Note: the PDK is modified. The flow below ran on ASAP7 with modified .lib files, in which the cells' delays, pin capacitances and power were randomly rescaled. The results are therefore not those of the original ASAP7. The other PDK files (.lef, .gds, wire RC) are unchanged.

$ cat src/rtl/sram_ctrl_256x6.sv
// rtl/sram_ctrl_256x6.sv - 256x6 SRAM controller with power-up init sweep and read/write request ports
// Optional feature macro: SRAM_CTRL_HOLD_READ_EN (hold last read response data until the next response)

module sram_ctrl_256x6 #(
    parameter logic [5:0] INIT_VALUE = 6'h00
) (
    input  logic       clock,
    input  logic       reset,
    input  logic       clear,
    input  logic       rreq_valid,
    output logic       rreq_ready,
    input  logic [7:0] rreq_addr,
    output logic       rresp_valid,
    output logic [5:0] rresp_data,
    input  logic       wreq_valid,
    output logic       wreq_ready,
    input  logic [7:0] wreq_addr,
    input  logic [5:0] wreq_data,
    output logic       init_done,
    output logic       arr_ren,
    output logic [7:0] arr_raddr,
    input  logic [5:0] arr_rdata,
    output logic       arr_wen,
    output logic [7:0] arr_waddr,
    output logic [5:0] arr_wdata,
    output logic       arr_wmask
);

    typedef enum logic {
        ST_INIT = 1'b0,
        ST_RUN  = 1'b1
    } state_t;

    state_t     state_q, state_d;
    logic [7:0] cnt_q, cnt_d;
    logic       rresp_valid_q, rresp_valid_d;
    logic       run;
    logic       rd_acc;
    logic       wr_acc;

    // Request handshakes and array port steering: the sweep owns the write port in INIT
    always_comb begin
        run        = (state_q == ST_RUN);
        rreq_ready = run & ~clear;
        wreq_ready = run & ~clear;
        rd_acc     = rreq_valid & rreq_ready;
        wr_acc     = wreq_valid & wreq_ready;
        init_done  = run;

        arr_ren    = rd_acc;
        arr_raddr  = rreq_addr;

        arr_wmask  = 1'b1;
        if (run) begin
            arr_wen   = wr_acc;
            arr_waddr = wreq_addr;
            arr_wdata = wreq_data;
        end else begin
            arr_wen   = 1'b1;
            arr_waddr = cnt_q;
            arr_wdata = INIT_VALUE;
        end
    end

    // Next-state logic: sweep counter, INIT/RUN transitions, clear restarts the sweep
    always_comb begin
        state_d       = state_q;
        cnt_d         = cnt_q;
        rresp_valid_d = rd_acc;

        if (state_q == ST_INIT) begin
            if (clear) begin
                cnt_d = 8'd0;
            end else begin
                cnt_d = cnt_q + 8'd1;
                if (cnt_q == 8'd255) begin
                    state_d = ST_RUN;
                end
            end
        end else begin
            if (clear) begin
                state_d = ST_INIT;
                cnt_d   = 8'd0;
            end
        end
    end

    // State, sweep counter and response strobe registers
    always_ff @(posedge clock or posedge reset) begin
        if (reset) begin
            state_q       <= ST_INIT;
            cnt_q         <= 8'd0;
            rresp_valid_q <= 1'b0;
        end else begin
            state_q       <= state_d;
            cnt_q         <= cnt_d;
            rresp_valid_q <= rresp_valid_d;
        end
    end

    assign rresp_valid = rresp_valid_q;

`ifdef SRAM_CTRL_HOLD_READ_EN
    logic [5:0] hold_q, hold_d;

    // Capture array data in the response cycle so later writes cannot disturb the returned value
    always_comb begin
        hold_d = hold_q;
        if (rresp_valid_q) begin
            hold_d = arr_rdata;
        end
    end

    // Hold register
    always_ff @(posedge clock or posedge reset) begin
        if (reset) begin
            hold_q <= 6'd0;
        end else begin
            hold_q <= hold_d;
        end
    end

    assign rresp_data = rresp_valid_q ? arr_rdata : hold_q;
`else
    assign rresp_data = arr_rdata;
`endif

endmodule

$ cat config.mk
export PLATFORM = asap7
export DESIGN_NAME = sram_ctrl_256x6
export DESIGN_NICKNAME = d
export VERILOG_FILES = /design/src/rtl/sram_ctrl_256x6.sv
export SDC_FILE = /design/constraint.sdc
export NUM_CORES = 1
export LEC_CHECK = 0
export BUFFER_PORTS_ARGS = -buffer_cell BUFx2_ASAP7_75t_R
export CAP_MARGIN = 40
export CORE_MARGIN = 1.5
export CORE_UTILIZATION = 40
export CORNER = TC
export CTS_BUF_LIST = BUFx8_ASAP7_75t_R BUFx16f_ASAP7_75t_R
export DETAILED_ROUTE_END_ITERATION = 6
export GPL_TIMING_DRIVEN = 0
export HOLD_SLACK_MARGIN = 10.0
export PLACE_DENSITY = 0.8
export SLEW_MARGIN = 40
export SYNTH_ARGS = -nofsm -noshare
export SYNTH_HDL_FRONTEND = slang
export SYNTH_SLANG_ARGS = --single-unit
export TC_NLDM_LIB_FILES = /design/modified/asap7sc7p5t_AO_RVT_TT_nldm_211120.lib /design/modified/asap7sc7p5t_INVBUF_RVT_TT_nldm_220122.lib /design/modified/asap7sc7p5t_OA_RVT_TT_nldm_211120.lib /design/modified/asap7sc7p5t_SIMPLE_RVT_TT_nldm_211120.lib /design/modified/asap7sc7p5t_SEQ_RVT_TT_nldm_220123.lib
$ cat constraint.sdc
# times in ps, capacitances in fF
create_clock -name clock -period 280 [get_ports clock]
set_input_delay 56 -clock clock [delete_from_list [all_inputs] [get_ports clock]]
set_output_delay 56 -clock clock [all_outputs]
set_load 0.5 [all_outputs]
$ cat asap7_excerpts/config.mk
# Excerpt of asap7/config.mk
# The design's config.mk overrides what is set with ?=.
export DONT_USE_CELLS          = *x1p*_ASAP7* *xp*_ASAP7*
export DONT_USE_CELLS          += SDF* ICG*
export MIN_ROUTING_LAYER       ?= M2
export MIN_CLK_ROUTING_LAYER   ?= M4
export MAX_ROUTING_LAYER       ?= M7
$ cat asap7_excerpts/tech.lef
# Excerpt of asap7/lef/asap7_tech_1x_201209.lef
LAYER M2
  TYPE ROUTING ;
  DIRECTION HORIZONTAL ;
  WIDTH 0.018 ;
  PITCH 0.045 0.036 ;
END M2
LAYER M3
  TYPE ROUTING ;
  DIRECTION VERTICAL ;
  PITCH 0.036 ;
  WIDTH 0.018 ;
END M3
LAYER M4
  TYPE ROUTING ;
  DIRECTION HORIZONTAL ;
  PITCH 0.048 ;
  WIDTH 0.024 ;
END M4
LAYER M5
  TYPE ROUTING ;
  DIRECTION VERTICAL ;
  PITCH 0.048 ;
  WIDTH 0.024 ;
END M5
LAYER M6
  TYPE ROUTING ;
  DIRECTION HORIZONTAL ;
  PITCH 0.064 ;
  WIDTH 0.032 ;
END M6
LAYER M7
  TYPE ROUTING ;
  DIRECTION VERTICAL ;
  PITCH 0.064 ;
  WIDTH 0.032 ;
  TYPE ROUTING ;
  DIRECTION VERTICAL ;
END M7
# Excerpt of asap7/lef/asap7sc7p5t_28_R_1x_220121a.lef
SITE asap7sc7p5t
  CLASS CORE ;
  SIZE 0.054 BY 0.270 ;
END asap7sc7p5t
$ cat asap7_excerpts/setRC.tcl
# Excerpt of asap7/setRC.tcl
# kohm/um and fF/um, for estimates until the routed wires are extracted.
set_layer_rc -layer M2 -resistance 4.62311E-02 -capacitance 1.84542E-01
set_layer_rc -layer M3 -resistance 3.63251E-02 -capacitance 1.53955E-01
set_layer_rc -layer M4 -resistance 2.03083E-02 -capacitance 1.89434E-01
set_layer_rc -layer M5 -resistance 1.93005E-02 -capacitance 1.71593E-01
set_layer_rc -layer M6 -resistance 1.18619E-02 -capacitance 1.76146E-01
set_layer_rc -layer M7 -resistance 1.25311E-02 -capacitance 1.47030E-01
set_wire_rc -signal -resistance 3.23151E-02 -capacitance 1.73323E-01
set_wire_rc -clock -resistance 5.13971E-02 -capacitance 1.44549E-01
$ cat asap7_excerpts/modified/cells.lib
/* modified .lib: these are not the original PDK's values */
/* An excerpt, not the whole library; the values are the modified ones that the flow read. Cells:
   for some kinds of gate, the type with the most total area after synthesis of run 1. Some cells of
   the worst setup path after synthesis of run 1 are included. Delay tables are given for some arcs
   of that path, cut to the rows and columns near its slews and loads. Of an arc's conditions, only
   those that set its delay on the path are kept. The other tables are samples, cut to their first
   index points. All files have the units and conditions of the first. Everything else is left out.
   */
/* /design/modified/asap7sc7p5t_AO_RVT_TT_nldm_211120.lib (modified) */
library (asap7sc7p5t_AO_RVT_TT_nldm_211120) {
  delay_model : table_lookup;
  capacitive_load_unit (1,ff);
  leakage_power_unit : "1pW";
  time_unit : "1ps";
  voltage_unit : "1V";
  nom_voltage : 0.7;
  lu_table_template (delay_template_7x7_x1) {
    variable_1 : input_net_transition;
    variable_2 : total_output_net_capacitance;
  }
  cell (AO21x1_ASAP7_75t_R) {
    area : 0.08748;
    leakage_power () {
      value : 127.4;
    }
    pin (Y) {
      direction : output;
      function : "(A1 * A2) + (B)";
      max_capacitance : 46.08;
      timing () {
        related_pin : "A1";
        timing_sense : positive_unate;
        timing_type : combinational;
        cell_rise (delay_template_7x7_x1) {
          index_1 ("5, 10");
          index_2 ("0.72, 1.44, 2.88");
          values ( \
            "17.5016, 20.9368, 27.1787", \
            "18.6646, 22.098, 28.3343" \
          );
        }
      }
    }
    pin (A1) {
      direction : input;
      capacitance : 0.611627;
    }
    pin (A2) {
      direction : input;
      capacitance : 0.627022;
    }
    pin (B) {
      direction : input;
      capacitance : 0.627811;
    }
  }
}
/* /design/modified/asap7sc7p5t_INVBUF_RVT_TT_nldm_220122.lib (modified) */
library (asap7sc7p5t_INVBUF_RVT_TT_nldm_211120) {
  lu_table_template (delay_template_7x7_x1) {
    variable_1 : input_net_transition;
    variable_2 : total_output_net_capacitance;
  }
  power_lut_template (power_template_7x7_x1) {
    variable_1 : input_transition_time;
    variable_2 : total_output_net_capacitance;
  }
  cell (BUFx2_ASAP7_75t_R) {
    area : 0.0729;
    leakage_power () {
      value : 130.969;
    }
    pin (Y) {
      direction : output;
      function : "A";
      max_capacitance : 92.16;
      timing () {
        related_pin : "A";
        timing_sense : positive_unate;
        timing_type : combinational;
        cell_rise (delay_template_7x7_x1) {
          index_1 ("5, 10");
          index_2 ("1.44, 2.88");
          values ( \
            "18.5102, 22.1343", \
            "20.4533, 24.0012" \
          );
        }
      }
      internal_power () {
        related_pin : "A";
        rise_power (power_template_7x7_x1) {
          index_1 ("5, 10, 20");
          index_2 ("1.44, 2.88");
          values ( \
            "0.1512, 0.15843", \
            "0.148029, 0.154659", \
            "0.141428, 0.145661" \
          );
        }
      }
    }
    pin (A) {
      direction : input;
      capacitance : 0.480851;
    }
  }
  cell (INVx1_ASAP7_75t_R) {
    area : 0.04374;
    leakage_power () {
      value : 29.6721;
    }
    pin (Y) {
      direction : output;
      function : "!A";
      max_capacitance : 46.08;
      timing () {
        related_pin : "A";
        timing_sense : negative_unate;
        timing_type : combinational;
        cell_rise (delay_template_7x7_x1) {
          index_1 ("5, 10");
          index_2 ("0.72, 1.44");
          values ( \
            "8.21951, 11.7111", \
            "10.3522, 13.8229" \
          );
        }
      }
    }
    pin (A) {
      direction : input;
      capacitance : 0.533138;
    }
  }
}
/* /design/modified/asap7sc7p5t_OA_RVT_TT_nldm_211120.lib (modified) */
library (asap7sc7p5t_OA_RVT_TT_nldm_211120) {
  lu_table_template (delay_template_7x7_x1) {
    variable_1 : input_net_transition;
    variable_2 : total_output_net_capacitance;
  }
  power_lut_template (power_template_7x7_x1) {
    variable_1 : input_transition_time;
    variable_2 : total_output_net_capacitance;
  }
  cell (OAI21x1_ASAP7_75t_R) {
    area : 0.11664;
    leakage_power () {
      value : 93.857;
    }
    pin (Y) {
      direction : output;
      function : "(!A1 * !A2) + (!B)";
      max_capacitance : 46.08;
      timing () {
        related_pin : "A1";
        timing_sense : negative_unate;
        timing_type : combinational;
        cell_rise (delay_template_7x7_x1) {
          index_1 ("5, 10, 20");
          index_2 ("0.72, 1.44, 2.88");
          values ( \
            "8.67854, 11.0724, 15.8232", \
            "9.95282, 12.3707, 17.1515", \
            "12.596, 15.1393, 19.9368" \
          );
        }
      }
      internal_power () {
        related_pin : "B";
        when : "(!A1 * A2)";
        rise_power (power_template_7x7_x1) {
          index_1 ("5, 10");
          index_2 ("0.72, 1.44, 2.88");
          values ( \
            "0.21421, 0.216511, 0.220208", \
            "0.207971, 0.212137, 0.213652" \
          );
        }
      }
    }
    pin (A1) {
      direction : input;
      capacitance : 1.24589;
    }
    pin (A2) {
      direction : input;
      capacitance : 1.0668;
    }
    pin (B) {
      direction : input;
      capacitance : 1.40077;
    }
  }
}
/* /design/modified/asap7sc7p5t_SIMPLE_RVT_TT_nldm_211120.lib (modified) */
library (asap7sc7p5t_SIMPLE_RVT_TT_nldm_211120) {
  lu_table_template (delay_template_7x7_x1) {
    variable_1 : input_net_transition;
    variable_2 : total_output_net_capacitance;
  }
  cell (AND2x2_ASAP7_75t_R) {
    area : 0.08748;
    leakage_power () {
      value : 146.79;
    }
    pin (Y) {
      direction : output;
      function : "(A * B)";
      max_capacitance : 92.16;
    }
    pin (A) {
      direction : input;
      capacitance : 0.405994;
    }
    pin (B) {
      direction : input;
      capacitance : 0.44211;
    }
  }
  cell (AND2x4_ASAP7_75t_R) {
    area : 0.1458;
    pin (Y) {
      direction : output;
      function : "(A * B)";
      max_capacitance : 184.32;
      timing () {
        related_pin : "B";
        timing_sense : positive_unate;
        timing_type : combinational;
        cell_rise (delay_template_7x7_x1) {
          index_1 ("5, 10, 20, 40");
          index_2 ("2.88, 5.76");
          values ( \
            "14.0067, 16.7011", \
            "15.1342, 17.8193", \
            "17.5328, 20.2111", \
            "21.2045, 23.9498" \
          );
        }
      }
    }
    pin (A) {
      direction : input;
      capacitance : 0.859169;
    }
    pin (B) {
      direction : input;
      capacitance : 0.82859;
    }
  }
  cell (NAND2x1_ASAP7_75t_R) {
    area : 0.08748;
    leakage_power () {
      value : 71.1637;
    }
    pin (Y) {
      direction : output;
      function : "(!A) + (!B)";
      max_capacitance : 46.08;
      timing () {
        related_pin : "A";
        timing_sense : negative_unate;
        timing_type : combinational;
        cell_rise (delay_template_7x7_x1) {
          index_1 ("5, 10");
          index_2 ("0.72, 1.44");
          values ( \
            "7.99037, 10.2728", \
            "9.31123, 11.6686" \
          );
        }
      }
    }
    pin (A) {
      direction : input;
      capacitance : 0.970379;
    }
    pin (B) {
      direction : input;
      capacitance : 0.970524;
    }
  }
  cell (NOR2x1_ASAP7_75t_R) {
    area : 0.08748;
    leakage_power () {
      value : 86.9866;
    }
    pin (Y) {
      direction : output;
      function : "(!A * !B)";
      max_capacitance : 46.08;
      timing () {
        related_pin : "A";
        timing_sense : negative_unate;
        timing_type : combinational;
        cell_rise (delay_template_7x7_x1) {
          index_1 ("5, 10");
          index_2 ("0.72, 1.44, 2.88");
          values ( \
            "6.07748, 7.91469, 11.534", \
            "7.06208, 8.91379, 12.5519" \
          );
        }
      }
    }
    pin (A) {
      direction : input;
      capacitance : 0.831129;
    }
    pin (B) {
      direction : input;
      capacitance : 0.844259;
    }
  }
  cell (OR3x1_ASAP7_75t_R) {
    area : 0.08748;
    pin (Y) {
      direction : output;
      function : "(A) + (B) + (C)";
      max_capacitance : 46.08;
      timing () {
        related_pin : "B";
        timing_sense : positive_unate;
        timing_type : combinational;
        cell_fall (delay_template_7x7_x1) {
          index_1 ("10, 20, 40");
          index_2 ("1.44, 2.88, 5.76");
          values ( \
            "35.0503, 41.5225, 52.7417", \
            "37.663, 44.1315, 55.3525", \
            "42.5941, 49.1157, 60.3732" \
          );
        }
      }
    }
    pin (A) {
      direction : input;
      capacitance : 0.514613;
    }
    pin (B) {
      direction : input;
      capacitance : 0.481164;
    }
    pin (C) {
      direction : input;
      capacitance : 0.481413;
    }
  }
  cell (OR4x1_ASAP7_75t_R) {
    area : 0.10206;
    leakage_power () {
      value : 70.1733;
    }
    pin (Y) {
      direction : output;
      function : "(A) + (B) + (C) + (D)";
      max_capacitance : 46.08;
      timing () {
        related_pin : "D";
        timing_sense : positive_unate;
        timing_type : combinational;
        cell_fall (delay_template_7x7_x1) {
          index_1 ("10, 20, 40");
          index_2 ("0.72, 1.44");
          values ( \
            "41.0762, 45.4997", \
            "43.1084, 47.5546", \
            "46.8277, 51.261" \
          );
        }
      }
    }
    pin (A) {
      direction : input;
      capacitance : 0.518672;
    }
    pin (B) {
      direction : input;
      capacitance : 0.480114;
    }
    pin (C) {
      direction : input;
      capacitance : 0.476566;
    }
    pin (D) {
      direction : input;
      capacitance : 0.493492;
    }
  }
  cell (TIEHIx1_ASAP7_75t_R) {
    area : 0.04374;
    leakage_power () {
      value : 1.09604;
    }
    pin (H) {
      direction : output;
      function : "1";
    }
  }
  cell (XOR2x2_ASAP7_75t_R) {
    area : 0.16038;
    leakage_power () {
      value : 287.154;
    }
    pin (Y) {
      direction : output;
      function : "(A * !B) + (!A * B)";
      max_capacitance : 92.16;
      timing () {
        related_pin : "B";
        timing_sense : negative_unate;
        timing_type : combinational;
        when : "A";
        cell_rise (delay_template_7x7_x1) {
          index_1 ("10, 20, 40");
          index_2 ("1.44, 2.88");
          values ( \
            "40.1016, 44.5366", \
            "44.1551, 48.5895", \
            "51.0304, 55.5418" \
          );
        }
      }
    }
    pin (A) {
      direction : input;
      capacitance : 0.727461;
    }
    pin (B) {
      direction : input;
      capacitance : 0.767904;
    }
  }
}
/* /design/modified/asap7sc7p5t_SEQ_RVT_TT_nldm_220123.lib (modified) */
library (asap7sc7p5t_SEQ_RVT_TT_nldm_220123) {
  lu_table_template (delay_template_7x7) {
    variable_1 : input_net_transition;
    variable_2 : total_output_net_capacitance;
  }
  power_lut_template (passive_power_template_7x1) {
    variable_1 : input_transition_time;
  }
  cell (DFFASRHQNx1_ASAP7_75t_R) {
    area : 0.37908;
    leakage_power () {
      value : 173.133;
    }
    pin (QN) {
      direction : output;
      function : "IQN";
      max_capacitance : 46.08;
      timing () {
        related_pin : "CLK";
        timing_sense : non_unate;
        timing_type : rising_edge;
        cell_fall (delay_template_7x7) {
          index_1 ("5, 10");
          index_2 ("2.88, 5.76");
          values ( \
            "50.4121, 60.484", \
            "51.7091, 61.7809" \
          );
        }
      }
    }
    pin (CLK) {
      direction : input;
      capacitance : 0.425867;
      internal_power () {
        when : "(!D * !RESETN * !SETN * !QN)";
        rise_power (passive_power_template_7x1) {
          index_1 ("5, 10, 20");
          values ( \
            "0.168219, 0.166388, 0.163314" \
          );
        }
      }
    }
    pin (D) {
      direction : input;
      capacitance : 0.516745;
    }
    pin (RESETN) {
      direction : input;
      capacitance : 0.680607;
    }
    pin (SETN) {
      direction : input;
      capacitance : 0.993094;
    }
    ff (IQN,IQNN) {
      clear : "!SETN";
      clocked_on : "CLK";
      next_state : "!D";
      preset : "!RESETN";
    }
  }
}
# results with the modified .lib
Cells and area after synthesis of run 1, for the excerpt's cell types
{ "synth_cell_usage": {"columns": ["cell", "n", "area_um2"], "rows": [
  ["DFFASRHQNx1", 10, 3.791],
  ["BUFx2", 18, 1.312],
  ["OAI21x1", 8, 0.933],
  ["AND2x2", 10, 0.875],
  ["NAND2x1", 8, 0.700],
  ["XOR2x2", 3, 0.481],
  ["OR4x1", 4, 0.408],
  ["OR3x1", 4, 0.350],
  ["NOR2x1", 3, 0.262],
  ["AO21x1", 2, 0.175],
  ["AND2x4", 1, 0.146],
  ["INVx1", 3, 0.131],
  ["TIEHIx1", 1, 0.044],
  ["other types (7)", 10, 1.181],
  ["all cells", 85, 10.789]
]} }

Worst setup path after synthesis of run 1, arc by arc
Ideal clock, no wire load.
{ "synth_launch": {"kind": "register to register", "launch_clk_at_ps": 0.0} }
{ "synth_path_arcs": {"columns": ["cell", "pins", "edges", "input_slew_ps", "fanout", "load_cap_fF", "cell_delay_ps", "out_arrival_ps"], "rows": [
  ["DFFASRHQNx1", "CLK -> QN", "rise -> fall", 0.0, 4, 3.50, 51.3, 51.3],
  ["OR3x1", "B -> Y", "fall -> fall", 31.6, 4, 1.93, 42.7, 94.0],
  ["OR4x1", "D -> Y", "fall -> fall", 22.1, 2, 1.21, 46.5, 140.6],
  ["XOR2x2", "B -> Y", "fall -> rise", 19.3, 1, 0.83, 42.0, 182.5],
  ["AND2x4", "B -> Y", "rise -> rise", 11.9, 1, 0.52, 13.4, 195.9]
]} }
{ "synth_path_end": {"arrival_ps": 195.9, "required_time_ps": 266.3, "path_slack_ps": 70.4} }

# results with the modified .lib
==> impl_metrics.prom, run 1 <==
# TYPE chip_impl_metric gauge
chip_impl_metric{name="path_max_fanout",unit=""} 10
chip_impl_metric{name="timing.max_slew.rel_slack",unit="%"} 71.0
chip_impl_metric{name="whs",unit="ps"} 27.9
chip_impl_metric{name="total_leakage_power",unit="nW"} 14.0
chip_impl_metric{name="achievable-frequency",unit="GHz"} 3.71
chip_impl_metric{name="antennaDiodeCount",unit=""} 0
chip_impl_metric{name="cts_buffer_depth",unit=""} 2
chip_impl_info{name="top_post_synthesis_cells_by_area",value="DFFASRHQNx1, BUFx2, OAI21x1"} 1
chip_impl_metric{name="final_power",unit="mW"} 0.0922
chip_impl_metric{name="ioPinCount",unit=""} 68
chip_impl_metric{name="fin_crit_sh",unit="%"} 96.3
chip_impl_metric{name="final_layout_size_suffix_gt1_share",unit="%"} 61.6
chip_impl_metric{name="clock-sinks",unit=""} 10
chip_impl_info{name="ys.flop_type",value="DFFASRHQNx1"} 1
chip_impl_metric{name="p_sw",unit="mW"} 0.0234
chip_impl_metric{name="final.min_clock_period",unit="ps"} 270
chip_impl_metric{name="switching_portion_of_total_power",unit="%"} 25.4
chip_impl_metric{name="drt-wirelength-per-cell",unit="um"} 1.61
chip_impl_metric{name="max-vdd-ir-drop",unit="uV"} 3000
chip_impl_metric{name="groute.usage.overall",unit="%"} 5.47
chip_impl_info{name="grt_setup_unrepaired",value="false"} 1
chip_impl_metric{name="drt_wl_total",unit="um"} 301
chip_impl_metric{name="clk_pin_slew_worst_paths",unit="ps"} 12
chip_impl_metric{name="gp_routability_congestion",unit=""} 0.486
chip_impl_metric{name="synth_seq_area_share",unit="%"} 35.1
chip_impl_metric{name="power_density",unit="nW/um2"} 5490
chip_impl_metric{name="cts-buffers-inserted",unit=""} 3
chip_impl_metric{name="nets",unit=""} 185
chip_impl_metric{name="final_design_area_no_fill",unit="um2"} 16.8
chip_impl_metric{name="route.detailed.drc",unit=""} 0
chip_impl_metric{name="yosysWarningCount",unit=""} 1
chip_impl_metric{name="final-setup-viol-count",unit=""} 0
chip_impl_metric{name="maxCapViolations",unit=""} 0
chip_impl_metric{name="clock_skew",unit="ps"} 1.06
chip_impl_metric{name="p_seq_share",unit="%"} 19.1
chip_impl_metric{name="dp_hpwl",unit="um"} 269
chip_impl_metric{name="grt_pass1_vias",unit=""} 948
chip_impl_metric{name="worstPathRequired",unit="ps"} 224
chip_impl_metric{name="dieArea",unit="um2"} 67.1
chip_impl_metric{name="final_critical_path_setup_slack",unit="ps"} 10.2
chip_impl_metric{name="synth_area_per_cell",unit="um2"} 0.127
chip_impl_metric{name="power_frac_clock",unit="%"} 61.4
chip_impl_info{name="yosys.area.top_type",value="DFFASRHQNx1"} 1
chip_impl_metric{name="die_h",unit="um"} 8.19
chip_impl_metric{name="hold_viol",unit=""} 0
chip_impl_metric{name="number_of_input_and_output_port_buffers_inserted",unit=""} 52
chip_impl_metric{name="ant_nets",unit=""} 0
chip_impl_metric{name="synth_area",unit="um2"} 10.8
chip_impl_info{name="timing.critical_path.to_type",value="output pin"} 1
chip_impl_metric{name="m4RoutedLength",unit="um"} 50
chip_impl_info{name="tritoncts",value="done"} 1
chip_impl_metric{name="placement.cell_area",unit="um2"} 16.1
chip_impl_metric{name="htreeDepth",unit=""} 1
chip_impl_metric{name="finalSetupTns",unit="ps"} 0
chip_impl_metric{name="initial_utilization",unit="%"} 43.3
chip_impl_info{name="holdCritPathClass",value="input pin to flip-flop"} 1
chip_impl_metric{name="route.m3.wl",unit="um"} 113
chip_impl_metric{name="placed_cells_incl_taps",unit=""} 183
chip_impl_metric{name="post-cts-setup-buffers",unit=""} 0
chip_impl_metric{name="cts_hold_buf",unit=""} 0
chip_impl_metric{name="core_region_area",unit="um2"} 24.9
chip_impl_metric{name="internal_power",unit="mW"} 0.0688
chip_impl_metric{name="fp-row-count",unit=""} 18
chip_impl_metric{name="place_ws",unit="ps"} 49.0
chip_impl_metric{name="grt_pass1_wl",unit="um"} 461
chip_impl_info{name="synthMostInstantiatedCell",value="BUFx2"} 1
chip_impl_metric{name="synth_async_sr_flop_share",unit="%"} 100
chip_impl_metric{name="gate_count_after_technology_mapping",unit=""} 85
chip_impl_info{name="crit_type",value="flip-flop to output pin"} 1
chip_impl_metric{name="fillcell_total",unit=""} 151
chip_impl_metric{name="synth_seq_cells",unit=""} 10
chip_impl_metric{name="global_route.overflow_total",unit=""} 0
chip_impl_metric{name="syn_to_final_growth",unit="%"} 55.7
chip_impl_info{name="cts_root_buffer",value="BUFx8"} 1
chip_impl_metric{name="final_core_util",unit="%"} 67.4
chip_impl_metric{name="detailroute.via_count",unit=""} 955
chip_impl_metric{name="grt_max_degree",unit=""} 11
chip_impl_metric{name="drt-m2-wl",unit="um"} 113
chip_impl_metric{name="detail_route.first_pass.iterations",unit=""} 2
chip_impl_metric{name="yosys.cell_types.count",unit=""} 20
chip_impl_metric{name="layout.cells.non_filler",unit=""} 187
chip_impl_metric{name="dieWidth",unit="um"} 8.19
chip_impl_metric{name="yosysTopAreaCellShare",unit="%"} 35.1
chip_impl_metric{name="maxSlewViolCount",unit=""} 0
chip_impl_metric{name="via_per_inst",unit=""} 5.11
chip_impl_metric{name="drt_first_iter_violations",unit=""} 3
chip_impl_info{name="run_status",value="completed"} 1
chip_impl_metric{name="worstPathArrival",unit="ps"} 214
chip_impl_metric{name="power.combinational.fraction",unit="%"} 19.6
chip_impl_metric{name="skew_pair_late_insertion_delay",unit="ps"} 45
chip_impl_info{name="cp_startpoint_kind",value="flip-flop"} 1
chip_impl_metric{name="worst_slew_pin_slew",unit="ps"} 92.7
chip_impl_info{name="synth_commonest_cells",value="BUFx2, AND2x2, DFFASRHQNx1, NAND2x1, OAI21x1"} 1
-- layout make-up --
cell class / count / area, um2 / area share [%]
plain buffers: 20 / 1.63 / 9.72
clock buffers: 4 / 0.700 / 4.17
inverters: 4 / 0.204 / 1.22
multi-input cells: 50 / 5.15 / 30.6
flip-flops and latches: 10 / 3.79 / 22.6
well taps: 36 / 1.05 / 6.25
tie cells: 11 / 0.481 / 2.86
repair buffers: 52 / 3.79 / 22.6
-- worst max-delay path: stages, from the launching register on --
cell and delay (ps):
DFFASRHQNx1 44, BUFx6f 25, INVx3 17, BUFx3 34
NAND2x1 17, OAI21x1 10, BUFx2 20
-- cells in the final DEF, fill, tap and decap left out --
| master | netlist | routed |
|---|---|---|
| AO21x1 | 2 | 2 |
| OA21x2 | 1 | 1 |
| XNOR2x2 | 1 | 1 |
| BUFx2 | 18 | 68 |
| OR3x1 | 4 | 4 |
| INVx3 | 1 | 1 |
| AND3x1 | 3 | 3 |
| XOR2x2 | 3 | 3 |
| AND2x2 | 10 | 10 |
| NAND2x1 | 8 | 8 |
| AND2x4 | 1 | 1 |
| BUFx3 | 0 | 2 |
| BUFx8 | 0 | 4 |
| NOR2x1 | 3 | 3 |
| XNOR2x1 | 1 | 1 |
| BUFx6f | 2 | 2 |
| DFFASRHQNx1 | 10 | 10 |
| OAI21x1 | 8 | 8 |
| INVx1 | 3 | 3 |
| TIEHIx1 | 1 | 11 |
| AOI21x1 | 1 | 1 |
| OR4x1 | 4 | 4 |
-- kinds of logic (layout without fill, tap and decap cells) --
logic type             after synthesis  count (layout)  synth area share [%]
XOR/XNOR                             5               5                  7.57
flip-flops                          10              10                  35.1
other                                1              11                 0.405
AND/OR/NAND/NOR                     33              33                  27.8
buffers and inverters               24              80                  16.8
AO/OA/AOI/OAI                       12              12                  12.3
-- timing repair --
item                       4_1_cts  5_1_grt
gates cloned                     0        0
setup endpoints to repair        1        9
resized for setup                1        1
-- state kept, by name, indices dropped and copies added (netlist names) --
| register | count |
|---|---|
| cnt_q | 8 |
| init_done | 1 |
| rresp_valid | 1 |
-- per-layer routing --
layer / track usage [%] / vias to the layer above / part of all wire [%]
M5: 3.32 / 0 / 7.6
M4: 3.09 / 22 / 17
M2: 11.7 / 475 / 38
M7: 0 / - / 0
M6: 0 / 0 / 0
M3: 9.21 / 83 / 38
M1: - / 375 / -
-- final timing paths --
| check | depth (start not counted) | slack (ps) | end | from |
|---|---|---|---|---|
| setup / recovery | 6 | 10 | arr_waddr[4] | init_done$_DFF_PP0_ |
| hold / removal | 2 | 28 | cnt_q[7]$_DFFE_PP0P_ | clear |
| setup reg to reg | 4 | 60 | cnt_q[5]$_DFFE_PP0P_ | cnt_q[3]$_DFFE_PP0P_ |
| hold reg to reg | 2 | 60 | cnt_q[4]$_DFFE_PP0P_ | cnt_q[4]$_DFFE_PP0P_ |
| max in group asynchronous | 2 | 223 | cnt_q[0]$_DFFE_PP0P_ | reset |
| min in group asynchronous | 2 | 41 | init_done$_DFF_PP0_ | reset |
-- power groups by stage --
| stage | Combinational, mW | Sequential (mW) | Clock (mW) |
|---|---|---|---|
| 3_3_place_gp | 0.0179 | 0.0178 | 0 |
| 2_1_floorplan | 0.00910 | 0.0176 | 0 |
| 4_1_cts | 0.0183 | 0.0175 | 0.0569 |
| 6_report | 0.0180 | 0.0176 | 0.0566 |
| 5_1_grt | 0.0193 | 0.0176 | 0.0590 |
| 3_5_place_dp | 0.0182 | 0.0178 | 0 |
(Power assumes the default switching activity.)
==> inputs of run 2 (changes only) <==
MAX_ROUTING_LAYER = M5   (was not set)
# results with the modified .lib
==> run 2 against run 1 <==
Compared with the run above:
- fmax about the same
- sequential power about the same
- combinational power hardly changed
- sequential share of layout area is the same
- clock power decreased by 0.9%
- cell count did not move
- non-clock buffer count unchanged
- power down 0.57%
- die area stayed put
- register-to-register slack about the same
- count of clock-buffer cells in the layout unchanged
- cell area unchanged
- critical path type unchanged
- critical endpoint unchanged
- largest power group unchanged
==> impl_metrics.prom, run 2 (synthesis results as in run 1) <==
# TYPE chip_impl_metric gauge
chip_impl_metric{name="critPathBufInv",unit=""} 4
chip_impl_info{name="timing.critical_path.to_type",value="output pin"} 1
chip_impl_info{name="cpMaxStageDelayCell",value="DFFASRHQNx1"} 1
chip_impl_metric{name="global_route.overflow_total",unit=""} 0
chip_impl_metric{name="nets",unit=""} 185
chip_impl_info{name="registers.top_by_ff_count",value="cnt_q"} 1
chip_impl_metric{name="htreeDepth",unit=""} 1
chip_impl_info{name="critical_path.cell_chain",value="BUFx6f > INVx3 > BUFx3 > NAND2x1 > OAI21x1 > BUFx2"} 1
chip_impl_metric{name="power_density",unit="nW/um2"} 5460
chip_impl_metric{name="placement.cell_area",unit="um2"} 16.1
chip_impl_info{name="crit_type",value="flip-flop to output pin"} 1
chip_impl_metric{name="final_critical_path_setup_slack",unit="ps"} 10.2
chip_impl_metric{name="final_layout_size_suffix_gt1_share",unit="%"} 61.6
chip_impl_metric{name="worstPathArrival",unit="ps"} 214
chip_impl_metric{name="achievable-frequency",unit="GHz"} 3.71
chip_impl_info{name="critical_path.reg2reg.endpoint",value="cnt_q[5]$_DFFE_PP0P_"} 1
chip_impl_metric{name="r2r_setup_slack",unit="ps"} 60
chip_impl_info{name="cts_root_buffer",value="BUFx8"} 1
chip_impl_metric{name="final-setup-viol-count",unit=""} 0
chip_impl_metric{name="grt_pass1_wl",unit="um"} 458
chip_impl_metric{name="drt_wl_total",unit="um"} 300
chip_impl_info{name="critical_path.reg2reg.startpoint",value="cnt_q[3]$_DFFE_PP0P_"} 1
chip_impl_metric{name="total_leakage_power",unit="nW"} 14.0
chip_impl_metric{name="cts-buffers-inserted",unit=""} 3
chip_impl_metric{name="drt_first_iter_violations",unit=""} 3
chip_impl_metric{name="antennaDiodeCount",unit=""} 0
chip_impl_metric{name="worstPathRequired",unit="ps"} 224
chip_impl_metric{name="reg2regPathDepth",unit=""} 4
chip_impl_metric{name="path_depth",unit=""} 6
chip_impl_metric{name="groute.usage.overall",unit="%"} 7.13
chip_impl_metric{name="m4RoutedLength",unit="um"} 41
chip_impl_metric{name="drt-m2-wl",unit="um"} 120
chip_impl_metric{name="path_max_fanout",unit=""} 10
chip_impl_metric{name="cts_buffer_depth",unit=""} 2
chip_impl_metric{name="via_per_inst",unit=""} 5.02
chip_impl_metric{name="route.m3.wl",unit="um"} 110
chip_impl_metric{name="max_reg_flops",unit=""} 8
chip_impl_metric{name="clock-sinks",unit=""} 10
chip_impl_metric{name="place_ws",unit="ps"} 49.0
chip_impl_metric{name="ant_nets",unit=""} 0
chip_impl_metric{name="fillcell_total",unit=""} 151
chip_impl_metric{name="final.min_clock_period",unit="ps"} 270
chip_impl_info{name="final_common_cell",value="BUFx2"} 1
chip_impl_metric{name="max-vdd-ir-drop",unit="uV"} 3000
chip_impl_info{name="run_status",value="completed"} 1
chip_impl_metric{name="syn_to_final_growth",unit="%"} 55.7
chip_impl_metric{name="finalSetupTns",unit="ps"} 0
chip_impl_metric{name="worst_slew_pin_slew",unit="ps"} 92.0
chip_impl_metric{name="fin_crit_sh",unit="%"} 96.4
chip_impl_metric{name="final_design_area_no_fill",unit="um2"} 16.8
chip_impl_metric{name="skew_pair_late_insertion_delay",unit="ps"} 45
chip_impl_metric{name="grt_pass1_vias",unit=""} 954
chip_impl_metric{name="dieWidth",unit="um"} 8.19
chip_impl_metric{name="dieArea",unit="um2"} 67.1
chip_impl_info{name="crit_path_end",value="arr_waddr[4]"} 1
chip_impl_metric{name="fp-row-count",unit=""} 18
chip_impl_info{name="grt_setup_unrepaired",value="false"} 1
chip_impl_metric{name="slowest_delay",unit="ps"} 44
chip_impl_metric{name="route.detailed.drc",unit=""} 0
chip_impl_metric{name="timing.max_slew.rel_slack",unit="%"} 71.2
chip_impl_metric{name="ioPinCount",unit=""} 68
chip_impl_metric{name="cts_hold_buf",unit=""} 0
chip_impl_metric{name="maxSlewViolCount",unit=""} 0
chip_impl_metric{name="clk_pin_slew_worst_paths",unit="ps"} 11
chip_impl_metric{name="multi_input_comb_area",unit="um2"} 5.15
chip_impl_metric{name="detailroute.via_count",unit=""} 938
chip_impl_metric{name="dp_hpwl",unit="um"} 269
chip_impl_metric{name="initial_utilization",unit="%"} 43.3
chip_impl_metric{name="gp_routability_congestion",unit=""} 0.536
chip_impl_metric{name="grt_max_degree",unit=""} 11
chip_impl_metric{name="die_h",unit="um"} 8.19
chip_impl_info{name="layout_common_cells",value="BUFx2, TIEHIx1, AND2x2, DFFASRHQNx1"} 1
chip_impl_info{name="holdCritPathClass",value="input pin to flip-flop"} 1
chip_impl_metric{name="drt-wirelength-per-cell",unit="um"} 1.60
chip_impl_metric{name="clock_skew",unit="ps"} 1.10
chip_impl_info{name="critical_path.top_delay_family",value="buffers and inverters"} 1
chip_impl_metric{name="number_of_input_and_output_port_buffers_inserted",unit=""} 52
chip_impl_metric{name="sequential_cell_area",unit="um2"} 3.79
chip_impl_metric{name="detail_route.first_pass.iterations",unit=""} 2
chip_impl_info{name="tritoncts",value="done"} 1
chip_impl_metric{name="hold_viol",unit=""} 0
chip_impl_info{name="cp-startpoint",value="init_done$_DFF_PP0_"} 1
chip_impl_metric{name="core_region_area",unit="um2"} 24.9
chip_impl_metric{name="maxCapViolations",unit=""} 0
chip_impl_metric{name="hold-path-cell-count",unit=""} 2
chip_impl_info{name="cp_startpoint_kind",value="flip-flop"} 1
## run 2: worst reg2reg max path, stage by stage (launching register included)
cell	delay (ps)
DFFASRHQNx1	56
OR3x1	47
OR4x1	49
XOR2x2	43
AND2x4	14
## run 2: final cells by class
cell class / instances / area share [%]
Multi-Input combinational cell: 50 / 30.6
Clock buffer: 4 / 4.17
Timing Repair Buffer: 52 / 22.6
Inverter: 4 / 1.22
Tie cell: 11 / 2.86
Sequential cell: 10 / 22.6
Buffer: 20 / 9.72
Tap cell: 36 / 6.25
## run 2: routing by layer
layer / share of wire (%) / vias up / GRT usage (%)
M1: - / 375 / -
M2: 40 / 464 / 12.6
M3: 37 / 77 / 8.84
M4: 14 / 22 / 2.00
M5: 9.3 / 0 / 3.81
M6: 0 / 0 / -
M7: 0 / - / -
## run 2: worst min path at each step
| stage | start | end | slack [ps] |
|---|---|---|---|
| floorplan | clear | cnt_q[7]$_DFFE_PP0P_ | 53 |
| global placement | cnt_q[4]$_DFFE_PP0P_ | cnt_q[4]$_DFFE_PP0P_ | 58 |
| detailed placement | cnt_q[4]$_DFFE_PP0P_ | cnt_q[4]$_DFFE_PP0P_ | 60 |
| CTS | clear | cnt_q[7]$_DFFE_PP0P_ | 28 |
| global route | clear | cnt_q[7]$_DFFE_PP0P_ | 29 |
| finish | clear | cnt_q[7]$_DFFE_PP0P_ | 28 |
## run 2: metrics by stage
| step | std cells | hold WS [ps] | util [%] | power [mW] |
|---|---|---|---|---|
| after floorplan | 95 | 52.7 | - | 0.0267 |
| after global placement | 183 | 58.1 | 64.4 | 0.0357 |
| after detailed placement | 183 | 59.9 | 64.4 | 0.0361 |
| after CTS | 187 | 28.0 | 67.3 | 0.0928 |
| after global routing | 187 | 29.1 | 67.4 | 0.0957 |
| final | 187 | 28.1 | 67.4 | 0.0917 |
## run 2: where the power goes
part	leakage (nW)	switching [mW]	internal, mW	total, mW
clock	0.917	0.0143	0.0418	0.0561
sequential	0.872	0.00131	0.0162	0.0176
combinational	12.2	0.00725	0.0108	0.0180
total	14.0	0.0229	0.0688	0.0917
## run 2: what timing repair did
item                                    4_1_cts  5_1_grt
resized for setup                             1        1
setup buffers                                 0        0
hold endpoints to repair                      0        0
endpoints found under the setup margin        1        9
==> inputs of run 3 (changes only) <==
ABC_CLOCK_PERIOD_IN_PS = 280   (was not set)
GPL_TIMING_DRIVEN = not set   (was 0)
SETUP_SLACK_MARGIN = 40.0   (was not set)
# results with the modified .lib
==> run 3 against run 2 <==
Compared with the run above:
- worst hold slack better by 0.64 ps
- count of clock-buffer cells in the layout unchanged
- fmax up 12%
- die area unchanged
- sequential cell count unchanged
- largest cell class is now multi-input combinational cells
- largest power group unchanged
==> impl_metrics.prom, run 3 (synthesis results as in run 1) <==
# TYPE chip_impl_metric gauge
chip_impl_metric{name="dieArea",unit="um2"} 67.1
chip_impl_metric{name="drt_wl_total",unit="um"} 256
chip_impl_metric{name="via_per_inst",unit=""} 5.25
chip_impl_metric{name="final_critical_path_setup_slack",unit="ps"} 38.6
chip_impl_metric{name="max_reg_flops",unit=""} 8
chip_impl_metric{name="clock_skew",unit="ps"} 0.962
chip_impl_metric{name="layout.cells.non_filler",unit=""} 158
chip_impl_metric{name="whs",unit="ps"} 28.7
chip_impl_metric{name="groute.usage.overall",unit="%"} 6.36
chip_impl_info{name="registers.top_by_ff_count",value="cnt_q"} 1
chip_impl_metric{name="drt-wirelength-per-cell",unit="um"} 1.62
chip_impl_info{name="cp_startpoint_kind",value="flip-flop"} 1
chip_impl_info{name="layout_common_cells",value="BUFx2, TIEHIx1, DFFASRHQNx1"} 1
chip_impl_metric{name="global_route.overflow_total",unit=""} 0
chip_impl_metric{name="clk_pin_slew_worst_paths",unit="ps"} 12
chip_impl_metric{name="detailroute.via_count",unit=""} 829
chip_impl_metric{name="drt-m2-wl",unit="um"} 102
chip_impl_metric{name="final_layout_size_suffix_gt1_share",unit="%"} 54.1
chip_impl_metric{name="maxCapViolations",unit=""} 0
chip_impl_metric{name="initial_utilization",unit="%"} 43.3
chip_impl_metric{name="syn_to_final_growth",unit="%"} 40.5
chip_impl_metric{name="fillcell_total",unit=""} 140
chip_impl_metric{name="clock-sinks",unit=""} 10
chip_impl_metric{name="worstPathArrival",unit="ps"} 185
chip_impl_metric{name="nets",unit=""} 156
chip_impl_metric{name="route.m3.wl",unit="um"} 89
chip_impl_metric{name="max-vdd-ir-drop",unit="uV"} 2040
chip_impl_info{name="run_status",value="completed"} 1
chip_impl_metric{name="core_region_area",unit="um2"} 24.9
chip_impl_metric{name="power_density",unit="nW/um2"} 5670
chip_impl_metric{name="maxSlewViolCount",unit=""} 0
chip_impl_metric{name="skew_pair_late_insertion_delay",unit="ps"} 45
chip_impl_metric{name="htreeDepth",unit=""} 1
chip_impl_metric{name="ant_nets",unit=""} 0
chip_impl_metric{name="placed_cells_incl_taps",unit=""} 149
chip_impl_info{name="crit_type",value="flip-flop to output pin"} 1
chip_impl_metric{name="final_power",unit="mW"} 0.0860
chip_impl_info{name="tritoncts",value="done"} 1
chip_impl_metric{name="total_leakage_power",unit="nW"} 13.3
chip_impl_metric{name="drt_first_iter_violations",unit=""} 36
chip_impl_metric{name="r2r_setup_slack",unit="ps"} 59
chip_impl_metric{name="final-setup-viol-count",unit=""} 0
chip_impl_metric{name="hold_viol",unit=""} 0
chip_impl_metric{name="worstPathRequired",unit="ps"} 224
chip_impl_metric{name="final.min_clock_period",unit="ps"} 241
chip_impl_metric{name="m4RoutedLength",unit="um"} 45
chip_impl_metric{name="fin_crit_sh",unit="%"} 86.2
chip_impl_metric{name="sequential_cell_area",unit="um2"} 3.79
chip_impl_info{name="timing.critical_path.to_type",value="output pin"} 1
chip_impl_metric{name="timing.max_slew.rel_slack",unit="%"} 70.8
chip_impl_metric{name="gp_routability_congestion",unit=""} 0.544
chip_impl_metric{name="cts-buffers-inserted",unit=""} 3
chip_impl_info{name="holdCritPathClass",value="input pin to flip-flop"} 1
chip_impl_metric{name="fp-row-count",unit=""} 18
chip_impl_metric{name="antennaDiodeCount",unit=""} 0
chip_impl_metric{name="multi_input_comb_area",unit="um2"} 5.32
chip_impl_metric{name="dp_hpwl",unit="um"} 203
chip_impl_metric{name="path_max_fanout",unit=""} 5
chip_impl_metric{name="die_h",unit="um"} 8.19
chip_impl_metric{name="ioPinCount",unit=""} 68
chip_impl_metric{name="grt_max_degree",unit=""} 14
chip_impl_info{name="grt_setup_unrepaired",value="true"} 1
chip_impl_info{name="final_common_cell",value="BUFx2"} 1
chip_impl_metric{name="dieWidth",unit="um"} 8.19
chip_impl_metric{name="detail_route.first_pass.iterations",unit=""} 2
chip_impl_metric{name="route.detailed.drc",unit=""} 0
chip_impl_metric{name="place_ws",unit="ps"} 23.0
chip_impl_metric{name="grt_pass1_vias",unit=""} 764
chip_impl_info{name="cts_root_buffer",value="BUFx8"} 1
chip_impl_metric{name="grt_pass1_wl",unit="um"} 408
chip_impl_metric{name="cts_buffer_depth",unit=""} 2
chip_impl_metric{name="worst_slew_pin_slew",unit="ps"} 93.3
chip_impl_metric{name="number_of_input_and_output_port_buffers_inserted",unit=""} 38
chip_impl_metric{name="achievable-frequency",unit="GHz"} 4.14
chip_impl_metric{name="finalSetupTns",unit="ps"} 0
==> run 3: changes by cell type in the layout (fill, tap and decap cells not counted), sizes merged <==
cell,before,now
BUF,76,45
INV,4,6
==> run 3: worst paths after layout <==
path,startpoint,end,cells after the start
worst max register to register,cnt_q[3]$_DFFE_PP0P_,cnt_q[5]$_DFFE_PP0P_,4
worst min register to register,cnt_q[4]$_DFFE_PP0P_,cnt_q[4]$_DFFE_PP0P_,2
min in group asynchronous,reset,rresp_valid$_DFF_PP0_,2
max in group asynchronous,reset,cnt_q[2]$_DFFE_PP0P_,2
worst max-delay path,init_done$_DFF_PP0_,arr_waddr[1],5
worst min-delay path,clear,cnt_q[7]$_DFFE_PP0P_,2
==> run 3: layout make-up <==
cell class | count | share of cell area, %
Inverter | 4 | 1.83
Clock buffer | 4 | 4.62
Tie cell | 11 | 3.17
Timing Repair Buffer | 41 | 22.2
Tap cell | 36 | 6.92
Sequential cell | 10 | 25.0
Timing Repair inverter | 2 | 1.15
Multi-Input combinational cell | 50 | 35.1
==> run 3: per-layer routing <==
metal	global-route usage, %	share of wire, %
M7	-	0
M6	-	0
M5	3.44	7.4
M4	2.85	18
M3	6.54	35
M2	11.9	40
==> run 3: worst max-delay path, stage by stage, from the launching register on <==
cell and delay, ps:
DFFASRHQNx1 43, BUFx6f 28, BUFx12f 23, NAND2x2 8
OA21x2 18, BUFx3 16
==> run 3: power breakdown <==
part / internal [mW] / switching, mW / leakage [nW]
registers: 0.0162 / 0.00187 / 0.872
clock network: 0.0418 / 0.0151 / 0.917
logic: 0.00589 / 0.00511 / 11.5
total: 0.0639 / 0.0221 / 13.3
==> run 3: stage by stage <==
step	utilization, %	area [um2]
global placement	53.9	13.4
finish	60.8	15.2
global route	60.8	15.2
floorplan	-	11.2
CTS	59.6	14.9
detailed placement	53.9	13.4
==> run 3: what timing repair did <==
| item | in CTS | in global routing |
|---|---|---|
| hold buffers | 0 | 0 |
| gates resized for setup | 6 | 7 |
| cloned | 2 | 0 |
| setup endpoints to repair | 16 | 4 |
| endpoints found under the hold margin | 0 | 0 |
| setup buffers | 3 | 0 |
| pin swaps | 0 | 1 |
